### src/rtl/cdiv_8b_if.sv
// Valid/ready handshake bundle for the divide-by-constant block.
interface cdiv_8b_if #(
  parameter int C_VAL = 7
);
  localparam int unsigned R_W = $clog2(C_VAL) + 1;

  logic [7:0]     in_data_i;
  logic           in_valid_i;
  logic           in_ready_o;
  logic [7:0]     out_quo_o;
  logic [R_W-1:0] out_rem_o;
  logic           out_valid_o;
  logic           out_ready_i;

  // Divider side
  modport slave (
    input  in_data_i, in_valid_i, out_ready_i,
    output in_ready_o, out_quo_o, out_rem_o, out_valid_o
  );

  // Producer/consumer side
  modport master (
    output in_data_i, in_valid_i, out_ready_i,
    input  in_ready_o, out_quo_o, out_rem_o, out_valid_o
  );
endinterface

### src/rtl/cdiv_8b.sv
// Sequential 8-bit divide-by-constant: restoring shift-subtract, one quotient
// bit per clock, optional two's-complement dividend with truncation toward zero.
module cdiv_8b #(
  parameter bit C_SIG = 1'b0,
  parameter int C_VAL = 7
) (
  input  logic      clk_i,
  input  logic      rst_n_i,
  cdiv_8b_if.slave  bus
);

  localparam int unsigned R_W = $clog2(C_VAL) + 1;
  localparam int unsigned P_W = R_W + 1;
  localparam logic [P_W-1:0] DIV = P_W'(C_VAL);

  // Divisor must be a positive 8-bit constant
  if (C_VAL < 1 || C_VAL > 255) begin : g_bad_cval
    $error("cdiv_8b: C_VAL must be in 1..255");
  end

  typedef enum logic [1:0] {IDLE, CALC, DONE} state_t;

  state_t         state_q, state_d;
  logic [7:0]     dvd_q, dvd_d;
  logic           sign_q, sign_d;
  logic [R_W-1:0] prem_q, prem_d;
  logic [7:0]     quo_q, quo_d;
  logic [2:0]     cnt_q, cnt_d;
  logic [7:0]     quo_out_q, quo_out_d;
  logic [R_W-1:0] rem_out_q, rem_out_d;
  logic           valid_q, valid_d;

  logic           ready_c;
  logic           accept_c;
  logic [P_W-1:0] shift_c;
  logic           ge_c;
  logic [R_W-1:0] prem_step_c;
  logic [7:0]     quo_step_c;

  // State and datapath registers
  always_ff @(posedge clk_i or negedge rst_n_i) begin
    if (!rst_n_i) begin
      state_q   <= IDLE;
      dvd_q     <= '0;
      sign_q    <= 1'b0;
      prem_q    <= '0;
      quo_q     <= '0;
      cnt_q     <= '0;
      quo_out_q <= '0;
      rem_out_q <= '0;
      valid_q   <= 1'b0;
    end else begin
      state_q   <= state_d;
      dvd_q     <= dvd_d;
      sign_q    <= sign_d;
      prem_q    <= prem_d;
      quo_q     <= quo_d;
      cnt_q     <= cnt_d;
      quo_out_q <= quo_out_d;
      rem_out_q <= rem_out_d;
      valid_q   <= valid_d;
    end
  end

  // Next-state, one restoring step per CALC cycle, and handshake control
  always_comb begin
    state_d   = state_q;
    dvd_d     = dvd_q;
    sign_d    = sign_q;
    prem_d    = prem_q;
    quo_d     = quo_q;
    cnt_d     = cnt_q;
    quo_out_d = quo_out_q;
    rem_out_d = rem_out_q;
    valid_d   = valid_q;
    ready_c   = 1'b0;
    accept_c  = 1'b0;

    // Partial remainder stays below C_VAL, so the shifted value fits P_W bits
    shift_c     = {prem_q, dvd_q[cnt_q]};
    ge_c        = (shift_c >= DIV);
    prem_step_c = ge_c ? R_W'(shift_c - DIV) : R_W'(shift_c);
    quo_step_c  = quo_q;
    quo_step_c[cnt_q] = ge_c;

    case (state_q)
      IDLE: begin
        ready_c  = 1'b1;
        accept_c = bus.in_valid_i;
      end
      CALC: begin
        prem_d = prem_step_c;
        quo_d  = quo_step_c;
        cnt_d  = cnt_q - 3'd1;
        if (cnt_q == 3'd0) begin
          quo_out_d = sign_q ? 8'(-quo_step_c) : quo_step_c;
          rem_out_d = sign_q ? R_W'(-prem_step_c) : prem_step_c;
          valid_d   = 1'b1;
          state_d   = DONE;
        end
      end
      DONE: begin
        if (bus.out_ready_i) begin
          ready_c  = 1'b1;
          valid_d  = 1'b0;
          accept_c = bus.in_valid_i;
          state_d  = IDLE;
        end
      end
      default: state_d = IDLE;
    endcase

    // Latch dividend magnitude and sign; -128 maps to an unsigned 128
    if (accept_c) begin
      sign_d  = C_SIG & bus.in_data_i[7];
      dvd_d   = (C_SIG && bus.in_data_i[7]) ? 8'(-bus.in_data_i) : bus.in_data_i;
      prem_d  = '0;
      quo_d   = '0;
      cnt_d   = 3'd7;
      state_d = CALC;
    end
  end

  assign bus.in_ready_o  = ready_c;
  assign bus.out_quo_o   = quo_out_q;
  assign bus.out_rem_o   = rem_out_q;
  assign bus.out_valid_o = valid_q;

endmodule

### src/flat_wrapper.sv
// flat-port wrapper written by rule: the top's interface ports become plain ports
module cdiv_8b_flat 
#(
  parameter bit C_SIG = 1'b0,
  parameter int C_VAL = 7
)
  (clk_i, rst_n_i, bus_in_data_i, bus_in_valid_i, bus_out_ready_i, bus_in_ready_o, bus_out_quo_o, bus_out_rem_o, bus_out_valid_o);
  cdiv_8b_if #(.C_VAL(C_VAL)) bus_i ();
  input  logic clk_i;
  input  logic rst_n_i;
  input wire logic [$bits(bus_i.in_data_i)-1:0] bus_in_data_i;
  input wire logic [$bits(bus_i.in_valid_i)-1:0] bus_in_valid_i;
  input wire logic [$bits(bus_i.out_ready_i)-1:0] bus_out_ready_i;
  output wire logic [$bits(bus_i.in_ready_o)-1:0] bus_in_ready_o;
  output wire logic [$bits(bus_i.out_quo_o)-1:0] bus_out_quo_o;
  output wire logic [$bits(bus_i.out_rem_o)-1:0] bus_out_rem_o;
  output wire logic [$bits(bus_i.out_valid_o)-1:0] bus_out_valid_o;
  assign bus_i.in_data_i = bus_in_data_i;
  assign bus_i.in_valid_i = bus_in_valid_i;
  assign bus_i.out_ready_i = bus_out_ready_i;
  assign bus_in_ready_o = bus_i.in_ready_o;
  assign bus_out_quo_o = bus_i.out_quo_o;
  assign bus_out_rem_o = bus_i.out_rem_o;
  assign bus_out_valid_o = bus_i.out_valid_o;
  cdiv_8b #(.C_SIG(C_SIG), .C_VAL(C_VAL)) u_core (.clk_i(clk_i), .rst_n_i(rst_n_i), .bus(bus_i));
endmodule
### config.mk
export PLATFORM = ihp-sg13g2
export DESIGN_NAME = cdiv_8b_flat
export DESIGN_NICKNAME = d
export VERILOG_FILES = /design/src/rtl/cdiv_8b_if.sv /design/src/rtl/cdiv_8b.sv /design/src/flat_wrapper.sv
export SDC_FILE = /design/constraint.sdc
export NUM_CORES = 1
export LEC_CHECK = 0
export ABC_CLOCK_PERIOD_IN_PS = 1500
export BUFFER_PORTS_ARGS = -buffer_cell sg13g2_buf_2
export CORE_MARGIN = 20
export CORE_UTILIZATION = 30
export CTS_CLUSTER_SIZE = 6
export DETAILED_ROUTE_END_ITERATION = 8
export PLACE_DENSITY_LB_ADDON = 0.1
export SYNTH_ARGS = -nofsm -noshare
export SYNTH_HDL_FRONTEND = slang
export SYNTH_SLANG_ARGS = --single-unit
### constraint.sdc
create_clock -name clk_i -period 1.5 [get_ports clk_i]
set_clock_uncertainty 0.2 [all_clocks]
set_input_delay 0.075 -clock clk_i [delete_from_list [all_inputs] [get_ports clk_i]]
set_output_delay 0.075 -clock clk_i [all_outputs]
set_load 0.03 [all_outputs]
[Word level (Yosys, flattened, before mapping)]
Cells that the tools add are included.
Word-level totals
  register bits after elaboration: 38
  input bits: 12
  output and inout port bits: 14
  logic and storage cells: 51
Operators by class
  $add $sub $neg: 2
  $lt $le $gt $ge: 3
  equal/unequal tests: 7
  mux-type cells: 23
  reduce and logical (&&, ||, !) cells: 8
Operators by type and width (number)
  $mux 8: 2
  $mux 4: 3
  $bwmux 8: 1
  $mux 1: 6
  $mux 2: 3
  $mux 3: 2
  $pmux 1 s2: 3
  $pmux 2 s3: 1
  $reduce_and 3->1: 2
  $ge 5x3->1 const B: 1
  $lt 3x4->1 const B: 1
  $ne 2x1->1 const B: 2
  $reduce_bool 2->1: 2
  $sub 4x3->4 const B: 1
  $bmux 1 s3: 1
  $demux 1 s3: 1
  $ge 3x1->1 const B: 1
  $logic_not 3->1: 1
  $ne 3x1->1 const B: 1
  $ne 3x2->1 const B: 1
  $sub 3x1->3 const B: 1
  $eq 2x1->1 const B: 1
  $eq 2x2->1 const B: 1
  $logic_not 2->1: 1
  other kinds (3): 3

[Depth between registers and ports, before layout]
Gate-level depths: netlist of the first run.
  depth in word-level cells: 7
  gate-level depth with buffers: 8
  mapped depth without buffers: 5

[Worst setup path after synthesis of the first run]
Ideal clock, no wire load.
  path type: flip-flop to flip-flop
  start: reg u_core.cnt_q[2]
  end: reg u_core.prem_q[0]
  library setup time: 0.128 ns
  arrival time: 1.009 ns
  setup slack: 0.163 ns
  stages on the path, launching flop included: 7
  period minus slack after synthesis: 1.337 ns
  path through: dfrbpq_1 > mux2_1 > or2_1 > a221oi_1 > buf_4 > mux2_1 > o21ai_1
Between the ends
  longest elaborated chain between the ends: 6
  elaborated cells on any way between the ends: 7
  classes of those cells: add/sub (1); order compare (1); mux (5)
RTL lines
  start: declaration: line cdiv_8b.sv:28  | logic [2:0] cnt_q, cnt_d;
  start signal: assignment: line cdiv_8b.sv:58  | cnt_q <= cnt_d;
  $bmux 1 s3 *: line cdiv_8b.sv:80  | shift_c = {prem_q, dvd_q[cnt_q]};
  $mux 1 (not written as such) *: line cdiv_8b.sv:80
  $sub 4x3->4 / $ge 5x3->1 (equally long branches): line cdiv_8b.sv:82, cdiv_8b.sv:81
  $mux 4 *: line cdiv_8b.sv:82  | prem_step_c = ge_c ? R_W'(shift_c - DIV) : R_W'(shift_c);
  $mux 4 *: line cdiv_8b.sv:86  | case (state_q)
  $mux 4 *: line cdiv_8b.sv:114  | if (accept_c) begin
  end signal: assignment: line cdiv_8b.sv:56  | prem_q <= prem_d;
  end: declaration: line cdiv_8b.sv:26  | logic [R_W-1:0] prem_q, prem_d;
Mark *: on every way between the ends. The rest lies on a longest branch, timed or not. The select of a mux whose other input is x is not followed.
A chain may end at the register's enable or synchronous reset.

[Worst setup path after layout of the first run]
  start: reg u_core.cnt_q[0]
  end: reg u_core.prem_q[0]
The elaborated chain is that of the path after synthesis.

==> results of run 1 <==
cell usage after synthesis (2+ instances only):
cell type / number
mux2_1: 17
and2_1: 4
inv_1: 6
nor2_1: 12
a21oi_2: 7
a21oi_1: 4
a221oi_1: 2
nand3b_1: 2
nor2b_1: 4
nor4_1: 4
nand2_1: 21
buf_4: 4
o21ai_1: 28
dfrbpq_1: 37
nor3_1: 13
a22oi_1: 2
or2_1: 3
nand2b_1: 3
buf_8: 2
buf_1: 5
nand3_1: 5
a21o_1: 3
worst max-delay path by stage:
stage | startpoint | end | slack, ns | depth (start not counted)
after global routing | u_core.cnt_q[0]$_DFFE_PN0P_ | u_core.bus.out_rem_o[2]$_DFFE_PN0P_ | 0.02 | 7
after global placement | u_core.cnt_q[2]$_DFFE_PN0P_ | u_core.quo_q[6]$_DFFE_PN0P_ | 0.04 | 6
after floorplan | u_core.cnt_q[2]$_DFFE_PN0P_ | u_core.prem_q[0]$_DFFE_PN0P_ | 0.16 | 6
after detailed placement | u_core.cnt_q[2]$_DFFE_PN0P_ | u_core.quo_q[2]$_DFFE_PN0P_ | 0.002 | 6
after CTS | u_core.cnt_q[2]$_DFFE_PN0P_ | u_core.prem_q[0]$_DFFE_PN0P_ | 0.06 | 6
final | u_core.cnt_q[0]$_DFFE_PN0P_ | u_core.prem_q[0]$_DFFE_PN0P_ | 0.09 | 6
flip-flops by register name, summed over array words and instances (netlist names):
name	flops
u_core.bus.out_quo_o	8
u_core.dvd_q	8
u_core.quo_q	7
u_core.bus.out_rem_o	4
u_core.prem_q	4
u_core.cnt_q	3
u_core.state_q	2
u_core.bus.out_valid_o	1
kinds of logic (layout without fill, tap and decap cells):
kind of cell | after synthesis | count (layout) | synth area share
flip-flops | 37 | 37 | 0.519
AO/OA/AOI/OAI | 46 | 46 | 0.138
AND/OR/NAND/NOR | 78 | 78 | 0.198
multiplexers | 17 | 17 | 0.0884
buffers and inverters | 18 | 87 | 0.0525
XOR/XNOR | 1 | 1 | 0.00416
per-layer routing:
metal,global-route usage,share of wire
Metal5,0,0
Metal4,0,0.0059
Metal3,0.0732,0.46
Metal2,0.108,0.54
stage by stage:
| stage | total power, µW | instances | worst slack [ns] |
|---|---|---|---|
| floorplan | 3220 | 197 | 0.163 |
| global placement | 3680 | 242 | 0.0381 |
| detailed placement | 3680 | 242 | 0.00247 |
| CTS | 4170 | 264 | 0.0610 |
| global route | 4440 | 266 | 0.0243 |
| finish | 4170 | 266 | 0.0939 |
final cells by class:
class | count | area share
clock buffers | 9 | 0.0315
inverters | 6 | 0.00788
multi-input cells | 142 | 0.361
clock inverters | 3 | 0.00394
repair buffers | 69 | 0.157
flip-flops and latches | 37 | 0.438
repair_timing:
item,in CTS,in global routing
endpoints found under the hold margin,12,0
hold buffers,10,0
setup endpoints to repair,1,6
setup buffers,0,2
resized for setup,1,1
worst max-delay path, cell delays in order, from the launching register on:
cell	delay [ns]
dfrbpq_1	0.24
mux2_1	0.19
a21o_1	0.12
a221oi_1	0.09
buf_2	0.16
mux2_1	0.20
o21ai_1	0.08
power breakdown:
group	internal [µW]	total (µW)	switching (µW)
Combinational	703	1610	906
Sequential	1920	2100	180
Clock	226	467	241
Total	2840	4170	1330
==> flow_summary.json, run 1 <==
{
  "yosysSeqAreaShare": 0.519,
  "mostFrequentLayoutCells": "dfrbpq_1 (36), buf_2 (29), buf_1 (29)",
  "cts_num_sinks": 37,
  "clockBufferDepth": 2,
  "path_max_fanout": 7,
  "setup_viol": 0,
  "numCtsBuffers": 9,
  "multi_input_area_um2": 1500,
  "synth_cell_type_count": 31,
  "metal4WireLength_um": 39,
  "area_growth_pct": 18.7,
  "final.fill_count": 712,
  "vias": 1585,
  "ys.flop_type": "dfrbpq_1",
  "antenna_found_initial": 0,
  "ys_seq_elements": 37,
  "startpoint_type": "register",
  "wl_metal2_um": 3540,
  "rsz0062_at_grt": "false",
  "design.portCount": 26,
  "rrSetupSlack_ns": 0.09,
  "fin_area_um2": 4140,
  "worstHoldStart": "bus_in_valid_i",
  "dieArea_um2": 21900,
  "drive_gt1_frac": 0.192,
  "die_h_um": 148,
  "finalCritPeriodShare": 0.937,
  "synth_top_area_share": 0.519,
  "gp_congestion": 0.476,
  "cap_viol_max_count": 0,
  "cts_tree": "built",
  "holdPathEnd": "u_core.prem_q[0]$_DFFE_PN0P_",
  "portBuffers": 25,
  "criticalPathCategory": "register to register",
  "final_core_util": 0.377,
  "status": "finished, final reports clean",
  "cts_root_buffer": "buf_4",
  "powerDensity_nw_per_um2": 1010,
  "taps": 0,
  "post_drt_via_cell_ratio": 5.96,
  "arrival_ns": 1.31,
  "r2r_end": "u_core.prem_q[0]$_DFFE_PN0P_",
  "power_leakage_uw": 0.445,
  "hold_viol_final": 0,
  "fin_setup_tns_ns": 0,
  "hold_path_depth": 5,
  "placementRows": 27,
  "initial_core_util": 0.318,
  "r2r_cells": 6,
  "dpl_cell_area_um2": 3810,
  "tightest_slew_ns": 0.245,
  "yosysWarnings": 1,
  "yosysTopAreaCell": "dfrbpq_1",
  "rr_startpoint": "u_core.cnt_q[0]$_DFFE_PN0P_",
  "netlist_area_um2": 3490,
  "cp.required_ns": 1.40,
  "drv_slew": 0,
  "globalRouteOverflowTotal": 0,
  "hp-class": "primary input to register",
  "routed_wl_um": 6600,
  "timing.fmax_mhz": 711,
  "maxSlewHeadroom": 0.902,
  "drt_iter0_drc": 40,
  "antenna_left": 0,
  "irDropWorstVdd_mv": 10.7,
  "drt_first_pass_iters": 4,
  "cts.clk_slew.worst_paths_ns": 0.04,
  "grt_pass1_vias": 1712,
  "cp-end-kind": "register",
  "drc": 0,
  "metal3WireLength_um": 3020,
  "finish.net_count": 277,
  "insertion_delay_ns": 0.23,
  "avgSynthCellArea_um2": 17.7,
  "grt_max_degree": 9,
  "antenna_cells": 0,
  "grt_usage": 0.0444,
  "coreArea_um2": 11000,
  "h-tree-depth": 3,
  "synthesis.nets": 209,
  "ys_top_cells_by_area": "dfrbpq_1 (52%), mux2_1 (8.8%), o21ai_1 (7.3%), nand2_1 (4.4%), nor3_1 (3.4%)",
  "dp_hpwl_um": 5000,
  "final_common_cell": "dfrbpq_1",
  "grt_pass1_wl_um": 10500,
  "min_period_ns": 1.41,
  "regArea_um2": 1810,
  "dieWidth_um": 148,
  "wl_per_cell_um": 24.8,
  "synthCells": 197,
  "finalHoldWorstSlack_ns": 0.0610,
  "drv_fanout": 0
}
Power figures use the tool's default switching activity.
==> run 2: changes to the inputs <==
==> constraint.sdc (replaced) <==
create_clock -name clk_i -period 1.5 [get_ports clk_i]
set_clock_uncertainty 0.2 [all_clocks]
set_input_delay 0.3 -clock clk_i [delete_from_list [all_inputs] [get_ports clk_i]]
set_output_delay 0.3 -clock clk_i [all_outputs]
set_load 0.03 [all_outputs]
==> run 2 against run 1 <==
- register-to-register slack about the same
- non-clock buffer count decreased by 8
- final cell count decreased by 3.0%
- utilization decreased by 1.2 points
- first-iteration DRC count increased by 25%
- sequential share of layout area increased by 1.4 points
- clock-buffer cell count unchanged
- setup slack improved by 0.0017 ns
- die area unchanged
- total power decreased by 0.51%
- clock power decreased by 2%
==> flow_summary.json, run 2 (synthesized netlist as in run 1, its figures left out) <==
{
  "numCtsBuffers": 9,
  "drt_first_pass_iters": 4,
  "cts_num_sinks": 37,
  "grt_max_degree": 9,
  "status": "finished, final reports clean",
  "finalHoldWorstSlack_ns": 0.0550,
  "design.portCount": 26,
  "portBuffers": 25,
  "globalRouteOverflowTotal": 0,
  "powerDensity_nw_per_um2": 1040,
  "dr.max_layer_used": "Metal4",
  "dp_worst_setup_slack_ns": -0.0209,
  "antenna_left": 0,
  "dpl_cell_area_um2": 3810,
  "crit_slowest_cell": "dfrbpq_1",
  "rsz0062_at_grt": "false",
  "gp_congestion": 0.476,
  "dieWidth_um": 148,
  "hp-class": "primary input to register",
  "post_drt_via_cell_ratio": 5.95,
  "finalCritPeriodShare": 0.936,
  "total_power_uw": 4150,
  "mostFrequentLayoutCells": "dfrbpq_1 (36), buf_2 (29), buf_1 (29)",
  "maxSlewHeadroom": 0.900,
  "wl_per_cell_um": 25.0,
  "antenna_found_initial": 0,
  "power_leakage_uw": 0.449,
  "drive_gt1_frac": 0.202,
  "die_h_um": 148,
  "setup_viol": 0,
  "rrSetupSlack_ns": 0.1,
  "initial_core_util": 0.318,
  "cts_root_buffer": "buf_4",
  "vias": 1534,
  "hold_viol_final": 0,
  "cp-end-kind": "register",
  "grt_pass1_vias": 1682,
  "critPathMaxStageDelay_ns": 0.24,
  "placementRows": 27,
  "criticalPathCategory": "register to register",
  "metal3WireLength_um": 2860,
  "drc": 0,
  "cp.required_ns": 1.42,
  "coreArea_um2": 11000,
  "h-tree-depth": 3,
  "cts.clk_slew.worst_paths_ns": 0.04,
  "dp_hpwl_um": 4840,
  "insertion_delay_ns": 0.24,
  "startpoint_type": "register",
  "fin_area_um2": 4010,
  "fin_setup_tns_ns": 0,
  "clockBufferDepth": 2,
  "grt_usage": 0.0426,
  "drt_iter0_drc": 50,
  "finish.net_count": 269,
  "grt_pass1_wl_um": 10200,
  "taps": 0,
  "cap_viol_max_count": 0,
  "arrival_ns": 1.32,
  "drv_slew": 0,
  "dieArea_um2": 21900,
  "metal4WireLength_um": 14,
  "antenna_cells": 0,
  "wl_metal2_um": 3570,
  "cpMostUsedCell": "mux2_1",
  "drv_fanout": 0,
  "layout_setup_ws_ns": 0.0956,
  "irDropWorstVdd_mv": 4.74,
  "tightest_slew_ns": 0.250,
  "timing.fmax_mhz": 712,
  "path_cells": "mux2_1 > a21o_1 > a221oi_1 > buf_2 > buf_1 > o21ai_1 > mux2_1",
  "min_period_ns": 1.40,
  "area_growth_pct": 14.9,
  "cts_tree": "built",
  "path_max_fanout": 7,
  "routed_wl_um": 6440,
  "final_common_cell": "dfrbpq_1"
}
-- run 2: changes by cell type in the layout (fill, tap and decap cells not counted), sizes merged --
cell         change
dlygate4sd3      -9
buf              +1
-- run 2: cell type report --
class                   instances  area [µm²]
clock buffers                   9         131
clock inverters                 3        16.3
fillers                       728        6960
inverters                       6        32.7
multi-input cells             142        1500
flip-flops and latches         37        1810
repair buffers                 61         519
-- run 2: worst max-delay path, delay by kind of cell, from the launching register on --
family	cells	cell delay, ns
buffers and inverters	2	0.25
DFF	1	0.24
AOI/OAI and AO/OA	3	0.29
muxes	2	0.31
-- run 2: path summary, 6_finish.rpt --
| check | cells after the start | endpoint | from |
|---|---|---|---|
| max in group asynchronous | 2 | u_core.prem_q[1]$_DFFE_PN0P_ | rst_n_i |
| min reg2reg | 2 | u_core.bus.out_rem_o[0]$_DFFE_PN0P_ | u_core.bus.out_rem_o[0]$_DFFE_PN0P_ |
| max | 7 | u_core.bus.out_quo_o[0]$_DFFE_PN0P_ | u_core.cnt_q[0]$_DFFE_PN0P_ |
| min | 2 | u_core.dvd_q[7]$_DFFE_PN0P_ | bus_in_data_i[7] |
| min in group asynchronous | 1 | u_core.prem_q[2]$_DFFE_PN0P_ | rst_n_i |
| max reg2reg | 7 | u_core.bus.out_quo_o[0]$_DFFE_PN0P_ | u_core.cnt_q[0]$_DFFE_PN0P_ |
-- run 2: timing repair --
item,in CTS,in global routing
setup buffers,0,4
resized for setup,1,1
setup endpoints to repair,7,4
hold buffers,0,1
endpoints found under the hold margin,0,1
-- run 2: per-layer routing --
| metal | vias to the layer above | track usage |
|---|---|---|
| Metal4 | 0 | 0 |
| Metal5 | - | 0 |
| Metal3 | 6 | 0.0697 |
| Metal1 | 840 | - |
| Metal2 | 688 | 0.105 |
-- run 2: power breakdown --
part	total, µW	switching (µW)	internal, µW
sequential	2110	192	1920
combinational	1580	886	698
clock	459	233	225
-- run 2: stage by stage --
step | util | std cells
finish | 0.365 | 258
global route | 0.365 | 258
CTS | 0.360 | 253
detailed placement | 0.347 | 241
global placement | 0.347 | 241
floorplan | - | 197
